$ cat config.mk
export PLATFORM = ihp-sg13g2
export DESIGN_NAME = cfg_frame_loader
export DESIGN_NICKNAME = d
export VERILOG_FILES = /design/src/rtl/cfg_pkg.sv /design/src/rtl/cfg_frame_asm.sv /design/src/rtl/cfg_frame_loader.sv
export SDC_FILE = /design/constraint.sdc
export NUM_CORES = 1
export LEC_CHECK = 0
export BUFFER_PORTS_ARGS = -buffer_cell sg13g2_buf_2
export CORE_ASPECT_RATIO = 0.5
export CORE_MARGIN = 25
export CORE_UTILIZATION = 56
export CTS_CLUSTER_DIAMETER = 50
export DETAILED_ROUTE_END_ITERATION = 8
export PLACE_DENSITY = 0.79
export REMOVE_ABC_BUFFERS = 1
export SYNTH_ARGS = -nofsm -noshare
export SYNTH_HDL_FRONTEND = slang
export SYNTH_HIERARCHICAL = 1
export SYNTH_SLANG_ARGS = --single-unit
$ cat constraint.sdc
create_clock -name CLK -period 2.1 [get_ports CLK]
set_input_delay 0.21 -clock CLK [delete_from_list [all_inputs] [get_ports CLK]]
set_output_delay 0.21 -clock CLK [all_outputs]
set_load 0.01 [all_outputs]
$ cat src/rtl/cfg_pkg.sv
// Shared definitions for the configuration frame loader.
//   cfg_state_e : loader FSM states
//   SYNC_BYTE   : byte that opens a bitstream
//   POST_BYTE   : byte that must close a bitstream
//   CHK_W       : width of the running per-frame XOR checksum
package cfg_pkg;

  typedef enum logic [3:0] {
    ST_IDLE,
    ST_LEN_HI,
    ST_LEN_LO,
    ST_DATA,
    ST_CHECK,
    ST_WRITE,
    ST_POST,
    ST_DONE,
    ST_ERR
  } cfg_state_e;

  localparam logic [7:0] SYNC_BYTE = 8'hF2;
  localparam logic [7:0] POST_BYTE = 8'h0F;
  localparam int         CHK_W     = 8;

endpackage

$ cat src/rtl/cfg_frame_asm.sv
// Frame assembler: places payload bytes into the frame word (first byte in
// the LSBs), keeps the running XOR checksum and flags the last byte slot.
//   CLK, RST   : clock, asynchronous active-high reset
//   clr        : synchronous clear of byte counter and checksum
//   byte_en    : a payload byte is transferring this cycle
//   din        : payload byte
//   frame_data : assembled frame (held until overwritten)
//   chk        : XOR of the payload bytes of the current frame
//   last_byte  : the next payload byte completes the frame
module cfg_frame_asm
  import cfg_pkg::*;
#(
  parameter int FRAME_BITS = 64
) (
  input  logic                  CLK,
  input  logic                  RST,
  input  logic                  clr,
  input  logic                  byte_en,
  input  logic [7:0]            din,
  output logic [FRAME_BITS-1:0] frame_data,
  output logic [CHK_W-1:0]      chk,
  output logic                  last_byte
);

  localparam int BYTES = FRAME_BITS / 8;
  localparam int CNT_W = (BYTES > 1) ? $clog2(BYTES) : 1;

  logic [CNT_W-1:0] cnt_q;

  assign last_byte = (cnt_q == CNT_W'(BYTES - 1));

  // frame_data is not touched by clr so the last written frame stays visible.
  always_ff @(posedge CLK or posedge RST) begin
    if (RST) begin
      cnt_q      <= '0;
      chk        <= '0;
      frame_data <= '0;
    end else if (clr) begin
      cnt_q <= '0;
      chk   <= '0;
    end else if (byte_en) begin
      frame_data[8*cnt_q +: 8] <= din;
      chk                      <= chk ^ din;
      cnt_q                    <= last_byte ? '0 : cnt_q + 1'b1;
    end
  end

endmodule

$ cat src/rtl/cfg_frame_loader.sv
// Configuration loader: parses a byte-serial bitstream
//   SYNC, LEN_HI, LEN_LO, { FRAME_BITS/8 payload bytes, checksum } x LEN, POST
// and issues one frame write per accepted frame.
//   CLK, RST       : clock, asynchronous active-high reset
//   CLEAR          : synchronous restart to IDLE, wins over a byte transfer
//   DIN/DIN_VALID  : byte input, DIN_READY is the loader's acceptance
//   FRAME_DATA     : assembled frame, FRAME_ADDR its slot, FRAME_WE strobe
//   FRAMES_LOADED  : frames written since the last SYNC byte
//   DONE / ERROR   : sticky load-complete / load-aborted status
//
// Handshake: a byte transfers on a rising CLK edge when DIN_VALID and
// DIN_READY are both 1 (and CLEAR is 0). DIN_READY depends only on the state,
// never on DIN_VALID; the source must hold DIN stable while DIN_VALID=1 and
// DIN_READY=0.
module cfg_frame_loader
  import cfg_pkg::*;
#(
  parameter int FRAME_BITS = 64,
  parameter int NUM_FRAMES = 32,
  parameter int ADDR_W     = $clog2(NUM_FRAMES)
) (
  input  logic                  CLK,
  input  logic                  RST,
  input  logic                  CLEAR,
  input  logic [7:0]            DIN,
  input  logic                  DIN_VALID,
  output logic                  DIN_READY,
  output logic [FRAME_BITS-1:0] FRAME_DATA,
  output logic [ADDR_W-1:0]     FRAME_ADDR,
  output logic                  FRAME_WE,
  output logic [ADDR_W:0]       FRAMES_LOADED,
  output logic                  DONE,
  output logic                  ERROR
);

  cfg_state_e        state_q, state_d;
  logic [15:0]       len_q;
  logic [15:0]       len_full;
  logic [ADDR_W:0]   loaded_q;
  logic [ADDR_W-1:0] addr_q;
  logic [CHK_W-1:0]  chk;
  logic              xfer, sync_hit, len_bad, chk_ok, last_frame;
  logic              asm_clr, asm_en, last_byte;

  assign xfer       = DIN_VALID && DIN_READY && !CLEAR;
  assign sync_hit   = (state_q == ST_IDLE) && xfer && (DIN == SYNC_BYTE);
  // LEN_LO decision uses the incoming low byte directly.
  assign len_full   = {len_q[15:8], DIN};
  assign len_bad    = (len_full == 16'd0) || (len_full > 16'(NUM_FRAMES));
  assign chk_ok     = (DIN == chk);
  assign last_frame = ((16'(loaded_q) + 16'd1) == len_q);

  assign asm_en  = xfer && (state_q == ST_DATA);
  assign asm_clr = !CLEAR && (sync_hit || (state_q == ST_WRITE));

  cfg_frame_asm #(
    .FRAME_BITS(FRAME_BITS)
  ) u_asm (
    .CLK       (CLK),
    .RST       (RST),
    .clr       (asm_clr),
    .byte_en   (asm_en),
    .din       (DIN),
    .frame_data(FRAME_DATA),
    .chk       (chk),
    .last_byte (last_byte)
  );

  // State register
  always_ff @(posedge CLK or posedge RST) begin
    if (RST) state_q <= ST_IDLE;
    else     state_q <= state_d;
  end

  // Next-state logic
  always_comb begin
    state_d = state_q;
    if (CLEAR) begin
      state_d = ST_IDLE;
    end else begin
      case (state_q)
        ST_IDLE:   if (sync_hit) state_d = ST_LEN_HI;
        ST_LEN_HI: if (xfer) state_d = ST_LEN_LO;
        ST_LEN_LO: if (xfer) state_d = len_bad ? ST_ERR : ST_DATA;
        ST_DATA:   if (xfer && last_byte) state_d = ST_CHECK;
        ST_CHECK:  if (xfer) state_d = chk_ok ? ST_WRITE : ST_ERR;
        ST_WRITE:  state_d = last_frame ? ST_POST : ST_DATA;
        ST_POST:   if (xfer) state_d = (DIN == POST_BYTE) ? ST_DONE : ST_ERR;
        ST_DONE:   state_d = ST_DONE;
        ST_ERR:    state_d = ST_ERR;
        default:   state_d = ST_ERR;
      endcase
    end
  end

  // Output decode
  always_comb begin
    DIN_READY = 1'b0;
    FRAME_WE  = 1'b0;
    DONE      = 1'b0;
    ERROR     = 1'b0;
    case (state_q)
      ST_IDLE, ST_LEN_HI, ST_LEN_LO, ST_DATA, ST_CHECK, ST_POST: DIN_READY = 1'b1;
      ST_WRITE: FRAME_WE = 1'b1;
      ST_DONE:  DONE     = 1'b1;
      ST_ERR:   ERROR    = 1'b1;
      default:  ;
    endcase
  end

  // LEN, frame counter and write address. The address is captured when the
  // checksum matches so it stays on the written slot after the counter moves.
  always_ff @(posedge CLK or posedge RST) begin
    if (RST) begin
      len_q    <= '0;
      loaded_q <= '0;
      addr_q   <= '0;
    end else if (!CLEAR) begin
      if (sync_hit) loaded_q <= '0;
      if ((state_q == ST_LEN_HI) && xfer) len_q[15:8] <= DIN;
      if ((state_q == ST_LEN_LO) && xfer) len_q[7:0]  <= DIN;
      if ((state_q == ST_CHECK) && xfer && chk_ok) addr_q <= loaded_q[ADDR_W-1:0];
      if (state_q == ST_WRITE) loaded_q <= loaded_q + 1'b1;
    end
  end

  assign FRAME_ADDR    = addr_q;
  assign FRAMES_LOADED = loaded_q;

endmodule

==> flow_metrics.env, run 1 <==
export IMPL_startpoint_type="register"
export IMPL_globalplace_congestion=0.533
export IMPL_vias=3320
export IMPL_synth_area_um2=8740
export IMPL_clkSlewWorstSetupHoldPaths_ns=0.03
export IMPL_critPathSlowestCell="nor3_2"
export IMPL_rrSetupSlack_ns=0.21
export IMPL_wl_per_cell_um=32.6
export IMPL_antenna_found_initial=0
export IMPL_cts_hold_buf=0
export IMPL_worstPathRequired_ns=2.27
export IMPL_crit_type="register to register"
export IMPL_p_leak_nw=341
export IMPL_final_cell_mix="106 x dfrbpq_1, 93 x buf_2, 86 x mux2_1"
export IMPL_synth_avg_cell_area_um2=22.5
export IMPL_final_common_cell="dfrbpq_1"
export IMPL_cts_setup_buffers=0
export IMPL_fin_crit_ns=1.89
export IMPL_core_um2=14600
export IMPL_final_setup_worst_slack_ns=0.213
export IMPL_cp_startpoint="state_q[2]$_DFFE_PP0P_"
export IMPL_hold_viol=0
export IMPL_root_buffer="buf_8"
export IMPL_rsz0062_at_grt="no"
export IMPL_wl_um=17200
export IMPL_drt_first_pass_iters=4
export IMPL_gr_usage_all_layers_pct=7.30
export IMPL_crit_buf_inv=2
export IMPL_hold_class="input pin to register"
export IMPL_hpwl_um=13100
export IMPL_die_x_um=227
export IMPL_dieArea_um2=31400
export IMPL_nNetsFinal=534
export IMPL_ys_warn_count=4
export IMPL_max_freq_ghz=0.530
export IMPL_cts_resized=0
export IMPL_failed_checks="max-fanout violations"
export IMPL_drv_cap=0
export IMPL_crit_chain="buf_1 > a21oi_2 > nand2_1 > nor3_1 > nor2_1 > inv_1 > nand2b_2 > nor3_2 > mux2_1"
export IMPL_grt_pass1_vias=3512
export IMPL_fin_tns_setup_ns=0
export IMPL_worst_slew_pin_slew_ns=0.468
export IMPL_area_growth_pct=19.8
export IMPL_drcViolationCount=0
export IMPL_finalSetupViolations=0
export IMPL_clock_path_buffers=2
export IMPL_synth_cell_types=34
export IMPL_synth_seq_cells=106
export IMPL_io_pins=91
export IMPL_r2r_end="u_asm/frame_data[35]$_DFFE_PP0P_"
export IMPL_ant_nets=0
export IMPL_fillCellCount=607
export IMPL_post_route_period_util_pct=89.8
export IMPL_yosysSeqAreaShare_pct=59.4
export IMPL_drv_fanout=1
export IMPL_placed_area_um2=9690
export IMPL_rr_startpoint="state_q[2]$_DFFE_PP0P_"
export IMPL_dpl_worst_slack_ns=0.263
export IMPL_clock_skew_ns=0.00494
export IMPL_grt_max_degree=17
export IMPL_run_status="finished with violations"
export IMPL_grt_pass1_wl_um=25800
export IMPL_max_stage_delay_ns=0.35
export IMPL_synth_cells=389
export IMPL_cts_tree="done"
export IMPL_multi_input_area_um2=3300
export IMPL_io_buffers=90
export IMPL_drive_gt1_share_pct=23.6
export IMPL_taps=0
export IMPL_cp_num_cells=9
export IMPL_design_area_um2=10500
export IMPL_maxSlewHeadroom_pct=81.3
export IMPL_power_density_nw_per_um2=471
export IMPL_crit_arrival_ns=2.06
export IMPL_clk_latency_ns=0.30
export IMPL_grt_remaining_overflow=0
export IMPL_cts_sinks=106
export IMPL_regArea_um2=5190
export IMPL_drtIter0Drc=196
export IMPL_cp_top_family="simple AND/OR/NAND/NOR gates"
export IMPL_initial_core_util_pct=59.7
export IMPL_ff2ff_path_depth=9
export IMPL_critPathMaxFanout=8
export IMPL_ir_worst_vdd_mv=9.37
export IMPL_cp_end_kind="register"
export IMPL_slew_viol_final=0
export IMPL_die_h_um=138
export IMPL_row_count=22
export IMPL_vias_per_cell=6.31
export IMPL_crit_end="u_asm/frame_data[35]$_DFFE_PP0P_"
export IMPL_n_antenna_cell=0
export IMPL_cts_buffers=17
export IMPL_htreeDepth=4
sequential cells by signal, summed over array words and instances, names as in the netlist:
register          flops
state_q               4
u_asm/cnt_q           3
FRAMES_LOADED         6
FRAME_ADDR            5
u_asm/chk             8
u_asm/frame_data     64
len_q                16
Yosys cell counts (all sizes together):
cell type	n	area share (%)
a21o	2	0.29
a21oi	10	1.2
a221oi	1	0.17
a22oi	1	0.12
and2	3	0.31
and3	1	0.15
and4	5	0.83
buf	20	2.2
dfrbpq	106	59
inv	10	0.62
mux2	86	18
nand2	24	2.0
nand2b	10	1.1
nand3	8	0.83
nand3b	3	0.44
nand4	4	0.50
nor2	23	2.1
nor2b	5	0.52
nor3	10	1.5
nor4	9	1.4
o21ai	19	2.0
or2	2	0.21
or3	1	0.15
or4	1	0.17
xnor2	13	2.2
xor2	12	2.0
per-stage QoR:
stage | utilization, % | hold slack (ns) | instances | power, W
after CTS | 71.5 | 0.0523 | 526 | 0.00496
after global placement | 66.2 | 0.308 | 503 | 0.00324
after global routing | 71.5 | 0.0465 | 526 | 0.00507
after detailed placement | 66.2 | 0.309 | 503 | 0.00325
after floorplan | - | 0.284 | 369 | 0.00315
final | 71.5 | 0.0707 | 526 | 0.00494
cell families after synthesis:
| group | share of synthesized area (%) |
|---|---|
| flip-flops | 59.4 |
| AO/OA/AOI/OAI | 3.72 |
| multiplexers | 17.9 |
| buffers and inverters | 2.78 |
| AND/OR/NAND/NOR | 12.1 |
| XOR/XNOR | 4.15 |
metal layers:
layer	share of wire [%]	vias up	global-route usage (%)	wire length (µm)
Metal2	53	1558	17.7	9090
Metal3	46	49	12.0	7810
Metal5	0	-	0	0
Metal4	1.5	0	0.0833	252
Metal1	-	1713	-	-
how the worst min path moves through the flow:
stage,to,cells after the start,from
2_1_floorplan,state_q[3]$_DFFE_PP0P_,1,CLEAR
3_3_place_gp,u_asm/frame_data[56]$_DFFE_PP0P_,1,u_asm/frame_data[56]$_DFFE_PP0P_
3_5_place_dp,u_asm/frame_data[19]$_DFFE_PP0P_,1,u_asm/frame_data[19]$_DFFE_PP0P_
4_1_cts,state_q[3]$_DFFE_PP0P_,2,CLEAR
5_1_grt,state_q[3]$_DFFE_PP0P_,2,CLEAR
6_report,state_q[3]$_DFFE_PP0P_,2,CLEAR
final cells by class:
type,count,area share [%]
Multi-Input combinational cell,253,31.5
Sequential cell,106,49.6
Inverter,10,0.520
Clock buffer,17,7.15
Timing Repair Buffer,134,10.9
Clock inverter,6,0.312
where the power goes:
part	total [W]	internal [W]	switching (W)
sequential	0.00295	0.00290	0.0000513
clock	0.00171	0.00115	0.000566
combinational	0.000270	0.000135	0.000135
total	0.00494	0.00418	0.000753
(Power assumes the default switching activity.)
==> inputs of run 2 (changes only) <==
- SYNTH_HIERARCHICAL: 1 -> not set
==> flow_metrics.env, run 2 <==
export IMPL_run_status="finished with violations"
export IMPL_failed_checks="max-fanout violations"
export IMPL_gr_usage_all_layers_pct=7.39
export IMPL_hpwl_um=13400
export IMPL_die_x_um=228
export IMPL_io_buffers=90
export IMPL_drcViolationCount=0
export IMPL_worstPathRequired_ns=2.27
export IMPL_total_power_w=0.00457
export IMPL_cts_resized=0
export IMPL_top_regs="u_asm.frame_data x64, len_q x16, u_asm.chk x8"
export IMPL_taps=0
export IMPL_worst_slew_pin_slew_ns=0.354
export IMPL_rsz0062_at_grt="no"
export IMPL_hold_viol=0
export IMPL_regMostFlops="u_asm.frame_data"
export IMPL_crit_chain="nand2_1 > nor4_2 > nor2b_2 > nand3_1 > buf_1 > mux2_1"
export IMPL_post_route_period_util_pct=75.3
export IMPL_drv_cap=0
export IMPL_power_density_nw_per_um2=439
export IMPL_yosysMostFrequentCell="dfrbpq_1"
export IMPL_die_h_um=139
export IMPL_final_setup_worst_slack_ns=0.520
export IMPL_fin_util_pct=67.5
export IMPL_cts_tree="done"
export IMPL_fillCellCount=675
export IMPL_wl_um=17400
export IMPL_startpoint_type="register"
export IMPL_critPathMaxFanout=7
export IMPL_cts_sinks=106
export IMPL_dieArea_um2=31600
export IMPL_area_growth_pct=17.4
export IMPL_clk_latency_ns=0.30
export IMPL_drt_first_pass_iters=4
export IMPL_largest_reg_flops=64
export IMPL_yosys_most_used_dff="dfrbpq_1"
export IMPL_maxSlewHeadroom_pct=85.9
export IMPL_cts_buffers=17
export IMPL_drtIter0Drc=175
export IMPL_ys_warn_count=1
export IMPL_dpl_cell_count=499
export IMPL_wl_per_cell_um=33.4
export IMPL_yosysSeqAreaShare_pct=58.6
export IMPL_root_buffer="buf_8"
export IMPL_fin_crit_ns=1.58
export IMPL_synth_area_um2=8850
export IMPL_io_pins=91
export IMPL_cts_hold_buf=0
export IMPL_clock_path_buffers=2
export IMPL_p_leak_nw=393
export IMPL_vias_per_cell=6.39
export IMPL_synth_top_cell_area_share_pct=58.6
export IMPL_synth_cell_types=33
export IMPL_max_freq_ghz=0.633
export IMPL_final_cell_mix="106 x dfrbpq_1, 96 x buf_2, 82 x mux2_1"
export IMPL_antenna_found_initial=0
export IMPL_ant_nets=0
export IMPL_clock_skew_ns=0.00445
export IMPL_synth_seq_cells=106
export IMPL_initial_core_util_pct=57.5
export IMPL_grt_pass1_vias=3492
export IMPL_ir_worst_vdd_mv=4.48
export IMPL_vias=3336
export IMPL_grt_remaining_overflow=0
export IMPL_synth_avg_cell_area_um2=22.0
export IMPL_finalSetupViolations=0
export IMPL_hold_class="input pin to register"
export IMPL_row_count=23
export IMPL_crit_arrival_ns=1.75
export IMPL_final_common_cell="dfrbpq_1"
export IMPL_core_um2=15400
export IMPL_htreeDepth=4
export IMPL_dpl_worst_slack_ns=0.502
export IMPL_clkSlewWorstSetupHoldPaths_ns=0.03
export IMPL_fin_tns_setup_ns=0
export IMPL_max_stage_delay_ns=0.25
export IMPL_synth_area_leaders="dfrbpq_1 59%, mux2_1 17%, nand2_1 2.3%, xor2_1 2.1%, xnor2_1 2.0%"
export IMPL_ys_top_cells_by_count="106 x dfrbpq_1, 82 x mux2_1, 28 x nand2_1"
export IMPL_slew_viol_final=0
export IMPL_finalNonFillerCells=522
export IMPL_cts_setup_buffers=0
export IMPL_crit_type="register to register"
export IMPL_cp_end_kind="register"
export IMPL_nNetsFinal=530
export IMPL_critPathSlowestCell="nor4_2"
export IMPL_drive_gt1_share_pct=23.0
export IMPL_grt_max_degree=17
export IMPL_globalplace_congestion=0.509
export IMPL_drv_fanout=1
export IMPL_synth_cells=403
export IMPL_synth_top_area_cell="dfrbpq_1"
export IMPL_grt_pass1_wl_um=26300
export IMPL_n_antenna_cell=0
run 2: cell types whose count changed in the layout (fill, tap and decap cells not counted), moves of 3 or more:
| cell | delta |
|---|---|
| buf_2 | +3 |
| a21o_1 | +5 |
| and4_1 | -3 |
| nand3b_1 | -3 |
| nor3_2 | -3 |
| a21oi_1 | -5 |
| mux2_1 | -4 |
| nor2b_1 | -4 |
| nand4_1 | +4 |
| nor2_2 | -4 |
| buf_1 | -4 |
| nand2_1 | +4 |
run 2: metal layers:
| metal | vias to the layer above | global-route usage [%] | wire, µm |
|---|---|---|---|
| Metal1 | 1717 | - | - |
| Metal2 | 1560 | 18.9 | 9850 |
| Metal3 | 59 | 11.3 | 7240 |
| Metal4 | 0 | 0.166 | 323 |
| Metal5 | - | 0 | 0 |
run 2: worst paths after layout:
kind,from,endpoint,slack (ns),depth (start not counted)
min in group asynchronous,RST,u_asm.frame_data[12]$_DFFE_PP0P_,0.32,3
worst min-delay path,DIN[5],len_q[5]$_DFFE_PP0P_,0.16,2
worst min register to register,FRAME_ADDR[0]$_DFFE_PP0P_,FRAME_ADDR[0]$_DFFE_PP0P_,0.29,2
worst max register to register,state_q[1]$_DFFE_PP0P_,u_asm.frame_data[14]$_DFFE_PP0P_,0.52,6
worst max-delay path,state_q[1]$_DFFE_PP0P_,u_asm.frame_data[14]$_DFFE_PP0P_,0.52,6
max in group asynchronous,RST,u_asm.frame_data[38]$_DFFE_PP0P_,1.24,5
run 2: kinds of logic after synthesis:
logic type | count (synthesis) | synth area share (%)
AOI/OAI and AO/OA | 34 | 4.00
muxes | 82 | 16.8
DFF | 106 | 58.6
and+or+nand+nor | 110 | 11.6
buffers and inverters | 46 | 4.84
xor gates and xnor gates | 25 | 4.10
run 2: critical path: cells and delay by family (launching register included):
family / cells / cell delay [ns]
simple gates: 4 / 0.87
mux: 1 / 0.17
flops: 1 / 0.21
buf+inv: 1 / 0.21
run 2: power by group:
part / switching (W) / total [W] / internal [W]
clock: 0.000571 / 0.00172 / 0.00115
combinational: 0.0000721 / 0.0000996 / 0.0000274
sequential: 0.00000550 / 0.00275 / 0.00274
run 2: area by class of cell:
type	instances	area, µm²	share of cell area, %
Inverter	9	49.0	0.471
Sequential cell	106	5190	49.9
Clock inverter	6	32.7	0.314
Timing Repair Buffer	133	1140	11.0
Multi-Input combinational cell	251	3230	31.1
Clock buffer	17	749	7.21
run 2: through the flow:
stage          area [µm²]  hold WS [ns]
2_1_floorplan        8480         0.263
3_3_place_gp         9610         0.273
3_5_place_dp         9610         0.282
4_1_cts             10400         0.149
5_1_grt             10400         0.148
6_report            10400         0.157
==> inputs of run 3 (changes only) <==
- CORE_UTILIZATION: 56 -> 50
- PLACE_DENSITY: 0.79 -> 0.74
- clock period: 2.1 -> 1.4 ns (I/O delays scaled with it)
==> flow_metrics.env, run 3 (synthesis results as in run 2) <==
export IMPL_run_status="finished with violations"
export IMPL_failed_checks="max-fanout violations"
export IMPL_crit_buf_inv=0
export IMPL_dieArea_um2=34300
export IMPL_p_seq_share_pct=60.1
export IMPL_top_regs="u_asm.frame_data x64, len_q x16, u_asm.chk x8"
export IMPL_die_x_um=238
export IMPL_grt_pass1_vias=3523
export IMPL_cp_end_kind="register"
export IMPL_fin_crit_ns=1.33
export IMPL_worst_slew_pin_slew_ns=0.306
export IMPL_initial_core_util_pct=52.0
export IMPL_fillCellCount=799
export IMPL_drive_gt1_share_pct=23.3
export IMPL_hold_class="input pin to register"
export IMPL_regMostFlops="u_asm.frame_data"
export IMPL_hpwl_um=13800
export IMPL_final_cell_mix="106 x dfrbpq_1, 99 x buf_2, 82 x mux2_1"
export IMPL_gr_usage_all_layers_pct=6.77
export IMPL_core_um2=17000
export IMPL_drt_first_pass_iters=4
export IMPL_critPathSlowestCell="dfrbpq_1"
export IMPL_wl_per_cell_um=32.1
export IMPL_switching_share_pct=14.2
export IMPL_p_leak_nw=480
export IMPL_drcViolationCount=0
export IMPL_crit_type="register to register"
export IMPL_clock_path_buffers=2
export IMPL_total_power_w=0.00686
export IMPL_max_stage_delay_ns=0.23
export IMPL_wl_um=17500
export IMPL_grt_remaining_overflow=0
export IMPL_cts_sinks=106
export IMPL_globalplace_congestion=0.511
export IMPL_post_route_period_util_pct=94.8
export IMPL_clock_skew_ns=0.00292
export IMPL_clk_latency_ns=0.30
export IMPL_worstPathRequired_ns=1.58
export IMPL_vias_per_cell=6.30
export IMPL_crit_arrival_ns=1.51
export IMPL_largest_reg_flops=64
export IMPL_io_buffers=90
export IMPL_crit_chain="a21oi_2 > nand2b_1 > o21ai_1 > nand4_1 > a221oi_1 > a21o_1"
export IMPL_dpl_worst_slack_ns=0.0136
export IMPL_die_h_um=144
export IMPL_hold_viol=0
export IMPL_grt_max_degree=17
export IMPL_slew_viol_final=0
export IMPL_grt_pass1_wl_um=26500
export IMPL_area_growth_pct=19.8
export IMPL_htreeDepth=4
export IMPL_final_common_cell="dfrbpq_1"
export IMPL_clkSlewWorstSetupHoldPaths_ns=0.03
export IMPL_startpoint_type="register"
export IMPL_io_pins=91
export IMPL_root_buffer="buf_8"
export IMPL_maxSlewHeadroom_pct=87.8
export IMPL_ir_worst_vdd_mv=11.1
export IMPL_nNetsFinal=554
export IMPL_switchingPower_w=0.000977
export IMPL_row_count=24
export IMPL_power_density_nw_per_um2=647
export IMPL_p_int_w=0.00588
export IMPL_antenna_found_initial=0
export IMPL_cts_hold_buf=0
export IMPL_ant_nets=0
export IMPL_cts_buffers=17
export IMPL_drtIter0Drc=228
export IMPL_n_antenna_cell=0
export IMPL_finalSetupViolations=0
export IMPL_drv_fanout=1
export IMPL_max_freq_ghz=0.753
export IMPL_final_setup_worst_slack_ns=0.0726
export IMPL_p_comb_share_pct=2.3
export IMPL_taps=0
export IMPL_cp_top_family="compound AO/OA/AOI/OAI gates"
export IMPL_critPathMaxFanout=5
export IMPL_drv_cap=0
export IMPL_vias=3439
export IMPL_p_clk_share_pct=37.6
export IMPL_cts_tree="done"
## run 3: worst paths after layout
path | from | end | slack [ns] | depth (start not counted)
max in group asynchronous | RST | FRAMES_LOADED[4]$_DFFE_PP0P_ | 0.73 | 4
max | state_q[2]$_DFFE_PP0P_ | state_q[2]$_DFFE_PP0P_ | 0.07 | 6
min | DIN[5] | len_q[5]$_DFFE_PP0P_ | 0.08 | 2
max reg2reg | state_q[2]$_DFFE_PP0P_ | state_q[2]$_DFFE_PP0P_ | 0.07 | 6
min in group asynchronous | RST | u_asm.frame_data[30]$_DFFE_PP0P_ | 0.28 | 3
min reg2reg | FRAME_ADDR[0]$_DFFE_PP0P_ | FRAME_ADDR[0]$_DFFE_PP0P_ | 0.28 | 2
## run 3: layout make-up
| cell class | count | area [µm²] | share of cell area [%] |
|---|---|---|---|
| Clock inverter | 6 | 32.7 | 0.308 |
| Sequential cell | 106 | 5190 | 49.0 |
| Multi-Input combinational cell | 251 | 3230 | 30.5 |
| Timing Repair Buffer | 157 | 1350 | 12.7 |
| Clock buffer | 17 | 749 | 7.07 |
| Inverter | 9 | 49.0 | 0.462 |
## run 3: power groups by stage
stage | clock network (W) | registers, W | logic, W
finish | 0.00258 | 0.00412 | 0.000157
floorplan | 0 | 0.00417 | 0.0000626
detailed placement | 0 | 0.00416 | 0.000158
global route | 0.00271 | 0.00412 | 0.000175
global placement | 0 | 0.00416 | 0.000155
CTS | 0.00261 | 0.00412 | 0.000159
## run 3: worst reg2reg max path: stages (launching register included)
cell and delay [ns]:
dfrbpq_1 0.23, a21oi_2 0.12, nand2b_1 0.17, o21ai_1 0.16
nand4_1 0.21, a221oi_1 0.21, a21o_1 0.11
## run 3: layer usage
layer	GRT usage [%]	wire (µm)	vias to the layer above
Metal5	0	16	-
Metal4	0	368	5
Metal3	10.3	7330	85
Metal2	17.5	9830	1587
Metal1	-	-	1762
## run 3: what timing repair did
| item | in CTS | in global routing |
|---|---|---|
| setup buffers | 0 | 1 |
| gates resized for setup | 0 | 5 |
| setup endpoints to repair | 0 | 56 |
## run 3: through the flow
| step | cells | setup TNS [ns] | utilization, % | hold WS, ns | instance area, µm² |
|---|---|---|---|---|---|
| 6_report | 546 | 0 | 62.3 | 0.0803 | 10600 |
| 5_1_grt | 546 | -0.0392 | 62.3 | 0.0740 | 10600 |
| 4_1_cts | 545 | 0 | 62.1 | 0.0704 | 10600 |
| 3_5_place_dp | 522 | 0 | 57.5 | 0.277 | 9790 |
| 3_3_place_gp | 522 | 0 | 57.5 | 0.271 | 9790 |
| 2_1_floorplan | 366 | -99.66 | - | 0.263 | 8480 |
